==> config.mk <==
export PLATFORM = asap7
export DESIGN_NAME = tea_iter_encryptor
export DESIGN_NICKNAME = d
export VERILOG_FILES = /design/src/rtl/tea_iter_encryptor.sv
export SDC_FILE = /design/constraint.sdc
export NUM_CORES = 1
export LEC_CHECK = 0
export BUFFER_PORTS_ARGS = -buffer_cell BUFx2_ASAP7_75t_R
export CAP_MARGIN = 40
export CORE_MARGIN = 0.5
export CORE_UTILIZATION = 50
export CORNER = TC
export CTS_CLUSTER_DIAMETER = 15
export DETAILED_ROUTE_END_ITERATION = 10
export PLACE_DENSITY_LB_ADDON = 0.12
export SYNTH_ARGS = -nofsm -noshare
export SYNTH_HDL_FRONTEND = slang
export SYNTH_SLANG_ARGS = --single-unit
==> constraint.sdc <==
# times in ps, capacitances in fF
create_clock -name clk -period 3310 [get_ports clk]
set_clock_uncertainty 20 [all_clocks]
set_input_delay 993 -clock clk [delete_from_list [all_inputs] [get_ports clk]]
set_output_delay 993 -clock clk [all_outputs]
set_load 2 [all_outputs]
==> src/rtl/tea_iter_encryptor.sv <==
// Iterative TEA block encryptor: one full TEA cycle (both half-rounds) per enabled clock.
// Latency: accept edge A, ciphertext and out_valid visible after edge A+ROUNDS.
// Backpressure: result held in DONE until out_ready; in_ready only in IDLE; ena=0 freezes all.
//
// Ports:
//   clk, rst          rising-edge clock, asynchronous active-high reset
//   ena               clock enable; 0 holds every register and blocks both handshakes
//   in_valid/in_ready input handshake carrying in_block (v0=[63:32], v1=[31:0]) and in_key
//   out_valid/out_ready output handshake carrying out_block = {v0,v1} ciphertext
//   busy              high while rounds are being computed
module tea_iter_encryptor #(
  parameter int          ROUNDS = 32,
  parameter logic [31:0] DELTA  = 32'h9E3779B9
) (
  input  logic         clk,
  input  logic         rst,
  input  logic         ena,
  input  logic         in_valid,
  output logic         in_ready,
  input  logic [63:0]  in_block,
  input  logic [127:0] in_key,
  output logic         out_valid,
  input  logic         out_ready,
  output logic [63:0]  out_block,
  output logic         busy
);

  typedef enum logic [1:0] {
    S_IDLE = 2'd0,
    S_RUN  = 2'd1,
    S_DONE = 2'd2
  } state_t;

  // Round counter value on the edge that completes the final cycle.
  localparam logic [7:0] LAST_CNT = 8'(ROUNDS - 1);

  state_t       r_state;
  state_t       w_next_state;
  logic [7:0]   r_cnt;
  logic [31:0]  r_sum;
  logic [31:0]  r_v0;
  logic [31:0]  r_v1;
  logic [127:0] r_key;
  logic [63:0]  r_out_block;

  logic [31:0]  w_k0, w_k1, w_k2, w_k3;
  logic [31:0]  w_sum_nx;
  logic [31:0]  w_v0_nx;
  logic [31:0]  w_v1_nx;
  logic         w_last;

  assign w_k0 = r_key[127:96];
  assign w_k1 = r_key[95:64];
  assign w_k2 = r_key[63:32];
  assign w_k3 = r_key[31:0];

  // One full TEA cycle; the v1 half consumes the freshly computed v0.
  assign w_sum_nx = r_sum + DELTA;
  assign w_v0_nx  = r_v0 + (((r_v1 << 4) + w_k0) ^ (r_v1 + w_sum_nx) ^ ((r_v1 >> 5) + w_k1));
  assign w_v1_nx  = r_v1 + (((w_v0_nx << 4) + w_k2) ^ (w_v0_nx + w_sum_nx) ^ ((w_v0_nx >> 5) + w_k3));
  assign w_last   = (r_cnt == LAST_CNT);

  // State register
  always_ff @(posedge clk or posedge rst) begin
    if (rst) begin
      r_state <= S_IDLE;
    end else if (ena) begin
      r_state <= w_next_state;
    end
  end

  // Next-state logic
  always_comb begin
    w_next_state = r_state;
    case (r_state)
      S_IDLE:  if (in_valid)  w_next_state = S_RUN;
      S_RUN:   if (w_last)    w_next_state = S_DONE;
      S_DONE:  if (out_ready) w_next_state = S_IDLE;
      default: w_next_state = S_IDLE;
    endcase
  end

  // Output decode
  always_comb begin
    in_ready  = 1'b0;
    busy      = 1'b0;
    out_valid = 1'b0;
    case (r_state)
      S_IDLE:  in_ready  = 1'b1;
      S_RUN:   busy      = 1'b1;
      S_DONE:  out_valid = 1'b1;
      default: in_ready  = 1'b0;
    endcase
  end

  assign out_block = r_out_block;

  // Datapath. out_block has its own register so it keeps the last ciphertext
  // after the handshake while v0/v1 are reloaded for the next block.
  always_ff @(posedge clk or posedge rst) begin
    if (rst) begin
      r_cnt       <= 8'd0;
      r_sum       <= 32'd0;
      r_v0        <= 32'd0;
      r_v1        <= 32'd0;
      r_key       <= 128'd0;
      r_out_block <= 64'd0;
    end else if (ena) begin
      case (r_state)
        S_IDLE: begin
          if (in_valid) begin
            r_v0  <= in_block[63:32];
            r_v1  <= in_block[31:0];
            r_key <= in_key;
            r_sum <= 32'd0;
            r_cnt <= 8'd0;
          end
        end
        S_RUN: begin
          r_v0  <= w_v0_nx;
          r_v1  <= w_v1_nx;
          r_sum <= w_sum_nx;
          r_cnt <= r_cnt + 8'd1;
          if (w_last) begin
            r_out_block <= {w_v0_nx, w_v1_nx};
          end
        end
        default: begin
        end
      endcase
    end
  end

endmodule
==> metrics.txt, run 1 <==
max-cap viol count=0; Max transition margin=0.104; Placer Congestion=0.608; Reg clk slew, reported paths=between 15 and 20 ps; critical path peak fanout=24; Max Freq=639 MHz; Remaining DRCs=0; Final Non-Filler Cells=~4300; Std-Cell Rows=114; first-pass GRT wire length=18.3 mm; M4 wire len=about 930 µm; Root Driver=BUFx8; Worst-Skew Late Latency=between 100 and 150 ps; placed insts=4229; worst-case clock buffer depth=3; number of diodes=0; Yosys top cell area share=0.237; CTS tree=built; biggest cell delay along the critical path=between 100 and 150 ps; vias per cell=8.35; GRT Overall Usage=0.146; GR Overflow Total=0; WL/cell=2.96 µm; yosys warns=1; status=completed; CP max-delay cell=DFFASRHQNx1; post_cts resized=0; Critical Path AT=1631 ps; Die Ht=around 32 µm; final WL=12.6 mm; CP Buf/Inv Count=3; Vias=35665; largest net degree at the start of global routing=just under 90; Setup Fix Bufs, Post-CTS=0; die area=1020 µm²; Slew Limit Fails=0; critical path class=reg -> reg; final setup TNS=0 ps; grt M3 use=0.337; # setup viols final=0; Worst setup EP type=flip-flop; Tmin final=1566 ps; Most common cell on crit path=XNOR2x2; number of port buffers=263; Area growth, synth to finish=7.76%; Final Hold Viols=0; Final HPWL DP=9.97 mm; Synth cell types=54; first-pass detailed-route iteration total=5; Seq cells post-synth=298; Core Region=~950 µm²; Least-Margin Pin Slew=about 290 ps; WL M3=6.86 mm; synthesized instance count=approximately 3500; Syn Std Cell Area=476 µm²; Hold WS=35.8 ps; Synth area leaders=DFFASRHQNx1 (24%), XNOR2x2 (15%), OA21x2 (6.1%), NAND2x1 (4.8%), MAJx2 (4.8%); CP required=3375 ps; RSZ-0062 raised after global routing=no; Num CTS Buffers=21; H-tree levels=1; CTS Sinks=298; post-synthesis area per instance=0.134 µm²; Top Ports=264; share of cells above drive strength 1=0.458; initial drt markers=706; crit share post-route=0.473; ANT nets after route=0; most used routing layer=M3; Setup crit start kind=flip-flop; M2 Use GR=0.323; vias in the first global route=approximately 31000; DP Worst Slack=1766 ps; die width=around 32 µm; area leader, netlist=DFFASRHQNx1; FILL cells=5314; M2 Wirelength=4.48 mm; dominant synthesized flop cell=DFFASRHQNx1; Hold Crit Class=reg -> reg; worst setup margin=1744 ps; CTS Hold Bufs=0; register area share after synthesis=0.237; Top delay family on crit path=compound AO/OA/AOI/OAI gates; Initial Util=0.503; fraction of registers with async set/reset=1.00; grt M4 use=0.0191; Nets=4179
## through the flow
stage                     area [µm²]  utilization
after floorplan                  489            -
after CTS                        513        0.541
final                            513        0.542
after detailed placement         504        0.532
after global routing             513        0.542
after global placement           504        0.532
## synthesized netlist by cell type (25+ instances only)
cell	number
OR4x1	42
XNOR2x2	437
MAJx2	173
DFFASRHQNx1	298
AO211x2	29
AND4x1	50
OR2x2	147
AO221x1	75
NAND2x1	263
OAI22x1	30
INVx1	279
AOI211x1	33
OR3x1	109
OA211x2	74
AOI21x1	49
BUFx2	153
NOR3x1	25
NOR2x1	72
AND3x1	81
OA21x2	284
OAI21x1	108
AND2x2	151
AO21x1	188
AO32x1	40
XOR2x2	108
## metal layers
metal,part of all wire,vias up
M1,-,12972
M2,0.35,20402
M3,0.54,1983
M4,0.074,306
M5,0.028,2
M6,0,0
M7,0,-
## state kept, by name, summed over array words and instances (netlist names)
register	flops
out_block	64
r_cnt	8
r_key	128
r_state	2
r_sum	32
r_v0	32
r_v1	32
## layout by cell type (no fill, tap or decap), types with 23 or more instances in the layout
cell           n
OAI21x1      108
OA211x2       74
AOI21x1       49
OA31x2        23
AO221x1       75
AO32x1        40
AOI211x1      33
NAND2x1      263
AND4x1        50
XNOR2x1       23
NOR3x1        25
INVx1        278
NOR2x1        72
OR4x1         42
TIEHIx1      298
OR2x2        147
XOR2x2       108
AO211x2       29
MAJx2        173
OR3x1        109
DFFASRHQNx1  298
AND3x1        81
AO21x1       188
OAI22x1       30
AND2x2       151
XNOR2x2      437
BUFx2        263
OA21x2       284
## layout make-up
cell class                      instances  area (µm²)  share of cell area
Clock inverter                         14        1.87             0.00363
Sequential cell                       298         113               0.220
Multi-Input combinational cell       2780         336               0.654
Timing Repair Buffer                  289        22.3              0.0434
Tie cell                              298        13.0              0.0254
Inverter                              280        12.3              0.0240
Tap cell                              286        8.34              0.0162
Clock buffer                           24        6.88              0.0134
## cells by family (layout without fill, tap and decap cells)
kind of cell / after synthesis / in the layout / synth area share
fa+ha+maj: 187 / 187 / 0.0536
buf+inv: 468 / 607 / 0.0581
other cells: 1 / 298 / 0.0000918
xor+xnor: 568 / 568 / 0.192
compound gates: 1027 / 1027 / 0.264
simple gates: 998 / 998 / 0.195
flops: 298 / 298 / 0.237
## worst register-to-register path: cells and delay by family, from the launching register on
kind	cells	stage delay [ps]
AO/OA/AOI/OAI	13	407
XOR/XNOR	11	393
adder cells (fa/ha/maj)	10	413
buffers and inverters	3	84
flip-flops	1	138
AND/OR/NAND/NOR	3	95
## worst paths after layout
| kind | start | endpoint | slack, ps | depth (start not counted) |
|---|---|---|---|---|
| max | r_v1[6]$_DFFE_PP0P_ | r_v1[30]$_DFFE_PP0P_ | 1744 | 40 |
| min | out_block[15]$_DFFE_PP0P_ | out_block[15]$_DFFE_PP0P_ | 36 | 1 |
| max reg2reg | r_v1[6]$_DFFE_PP0P_ | r_v1[30]$_DFFE_PP0P_ | 1744 | 40 |
| min reg2reg | out_block[15]$_DFFE_PP0P_ | out_block[15]$_DFFE_PP0P_ | 36 | 1 |
| max in group asynchronous | rst | r_key[110]$_DFFE_PP0P_ | 2160 | 4 |
| min in group asynchronous | rst | out_block[0]$_DFFE_PP0P_ | 884 | 2 |
Power of run 1 is left out: the tool's default activity adds up to more than one toggle a clock period on the data nets, which glitch-free logic cannot reach.
==> inputs of run 2 (changes only) <==
==> constraint.sdc (replaced) <==
# times in ps, capacitances in fF
create_clock -name clk -period 1260 [get_ports clk]
set_clock_uncertainty 20 [all_clocks]
set_input_delay 378 -clock clk [delete_from_list [all_inputs] [get_ports clk]]
set_output_delay 378 -clock clk [all_outputs]
set_load 2 [all_outputs]
==> metrics.txt, run 2 (same netlist as run 1, synthesis figures left out) <==
die area=1020 µm² (unchanged); Hold Path Sink=out_block[16]$_DFFE_PP0P_; FILL cells=5481 (+3.1%); Slew Limit Fails=0 (unchanged); Core Region=947 µm² (unchanged); worst r2r dst=r_v1[30]$_DFFE_PP0P_; most used routing layer=M3; Max transition margin=0.138 (+0.0343); first-pass detailed-route iteration total=4 (-1); Tmin final=1350 ps (-216 ps); area of the multi-input gates=336 µm² (about the same); R2R depth=41 (+2.5%); register area=113 µm² (unchanged); worst min-delay path startpoint=out_block[16]$_DFFE_PP0P_; crit share post-route=1.07 (+0.598); Nets=4390 (+5.0%); Max Freq=741 MHz (+16%); Top reg by flops=r_key; status=finished, violations left; CTS Sinks=298 (unchanged); initial drt markers=804 (+14%); Critical Path AT=1412 ps (-218 ps); RSZ-0062 raised after global routing=yes; Std-Cell Rows=114 (unchanged); Setup crit start kind=flip-flop; Most common cell on crit path=XNOR2x2; Hold Path Depth=1 (unchanged); Area growth, synth to finish=11.7%; critical path class=reg -> reg; Top Ports=264 (unchanged); WL/cell=2.90 µm (-2.1%); grt M3 use=0.345 (+0.00864); biggest cell delay along the critical path=60 ps (-77 ps); GR Overflow Total=0 (unchanged); most frequent cells in the layout=XNOR2x2 (437), DFFASRHQNx1 (298), TIEHIx1 (298), OA21x2 (284), INVx1 (277); H-tree levels=1 (unchanged); CP required=1323 ps (-2053 ps); first-pass GRT wire length=18.7 mm (+2.3%); # setup viols final=15 (+15); number of port buffers=263 (unchanged); vias per cell=8.23 (-1.5%); Worst-Skew Late Latency=101 ps (about the same); Hold Crit Class=reg -> reg; Least-Margin Pin Slew=276 ps (-11.0 ps); number of diodes=0 (unchanged); Num CTS Buffers=21 (unchanged); Reg clk slew, reported paths=18 ps (about the same); CTS tree=built; Initial Util=0.503 (unchanged); Die Ht=31.9 µm (unchanged); failing checks=negative setup slack; Placer Congestion=0.611 (+0.56%); R2R Path Start=r_v1[5]$_DFFE_PP0P_; M2 Use GR=0.327 (+0.00442); Root Driver=BUFx8; Remaining DRCs=0 (unchanged); grt M4 use=0.0186 (-0.000495); GRT Overall Usage=0.150 (+0.00370); Top delay family on crit path=compound AO/OA/AOI/OAI gates; Vias=36852 (+3.3%); critical path peak fanout=3 (-88%); largest net degree at the start of global routing=82 (-5.7%); ANT nets after route=0 (unchanged); CTS Hold Bufs=0 (unchanged); final WL=13.0 mm (+2.7%); Largest register FFs=128 (unchanged); max-cap viol count=0 (unchanged); Final Hold Viols=0 (unchanged); Hold WS=36.3 ps (+0.446 ps); worst-case clock buffer depth=3 (unchanged); worst setup margin=-89.9 ps (-1834 ps); Worst setup EP type=flip-flop; CP max-delay cell=DFFASRHQNx1; share of cells above drive strength 1=0.486 (+0.0278); commonest non-fill, non-tap cell in the layout=XNOR2x2; vias in the first global route=31973 (+3.8%); CP Buf/Inv Count=2 (-1); die width=31.9 µm (unchanged); Final HPWL DP=10.3 mm (+3.4%); reg2reg setup slack=-90 ps (-1834 ps)
## run 2: cell types whose count changed in the layout (fill, tap and decap cells not counted), moves of 2 or more
cell | previous run | this run
BUFx6f | 4 | 12
INVx5 | 5 | 0
BUFx2 | 263 | 269
INVx6 | 1 | 3
BUFx3 | 20 | 222
## run 2: worst reg2reg max path: cells and delay by family, from the launching register on
family,cells,stage delay (ps)
adders and majority gates,10,344
DFF,1,60
AOI/OAI and AO/OA,14,400
and+or+nand+nor,4,97
xor gates and xnor gates,11,369
buffers and inverters,2,48
## run 2: per-stage QoR
stage               setup slack, ps  cell area [µm²]  instances  setup TNS, ps   util
floorplan                      -136              490       3844          -1270      -
global placement              -69.6              522       4429           -441  0.551
detailed placement            -79.2              522       4429           -558  0.551
CTS                           -89.0              531       4471           -631  0.561
global route                   -129              532       4479          -1396  0.562
finish                        -89.9              532       4479           -673  0.562
## run 2: worst max-delay path by stage
stage | startpoint | slack (ps) | depth (start not counted) | end
global placement | r_v1[5]$_DFFE_PP0P_ | -70 | 41 | r_v1[30]$_DFFE_PP0P_
global route | r_v1[5]$_DFFE_PP0P_ | -129 | 41 | r_v1[30]$_DFFE_PP0P_
finish | r_v1[5]$_DFFE_PP0P_ | -90 | 41 | r_v1[30]$_DFFE_PP0P_
floorplan | r_v1[5]$_DFFE_PP0P_ | -136 | 43 | r_v1[30]$_DFFE_PP0P_
CTS | r_v1[5]$_DFFE_PP0P_ | -89 | 41 | r_v1[30]$_DFFE_PP0P_
detailed placement | r_v1[5]$_DFFE_PP0P_ | -79 | 41 | r_v1[30]$_DFFE_PP0P_
## run 2: area by class of cell
class / instances / share of cell area
Tap cell: 286 / 0.0157
Multi-Input combinational cell: 2780 / 0.631
Timing Repair Buffer: 500 / 0.0772
Tie cell: 298 / 0.0245
Clock buffer: 28 / 0.0130
Clock inverter: 9 / 0.00301
Sequential cell: 298 / 0.212
Inverter: 280 / 0.0232
## run 2: what timing repair did
item                                    CTS  global route
cloned                                    0             0
setup buffers                             6             8
pin swaps                                10            17
gates resized for setup                   1             0
endpoints found under the setup margin   15            25
## run 2: metal layers
layer  vias up  wire (µm)
M6           0          0
M5           0        416
M1       13394          -
M3        2121       7060
M2       21068       4450
M4         269       1050
M7           -          0
Power of run 2 is left out for the same reason.
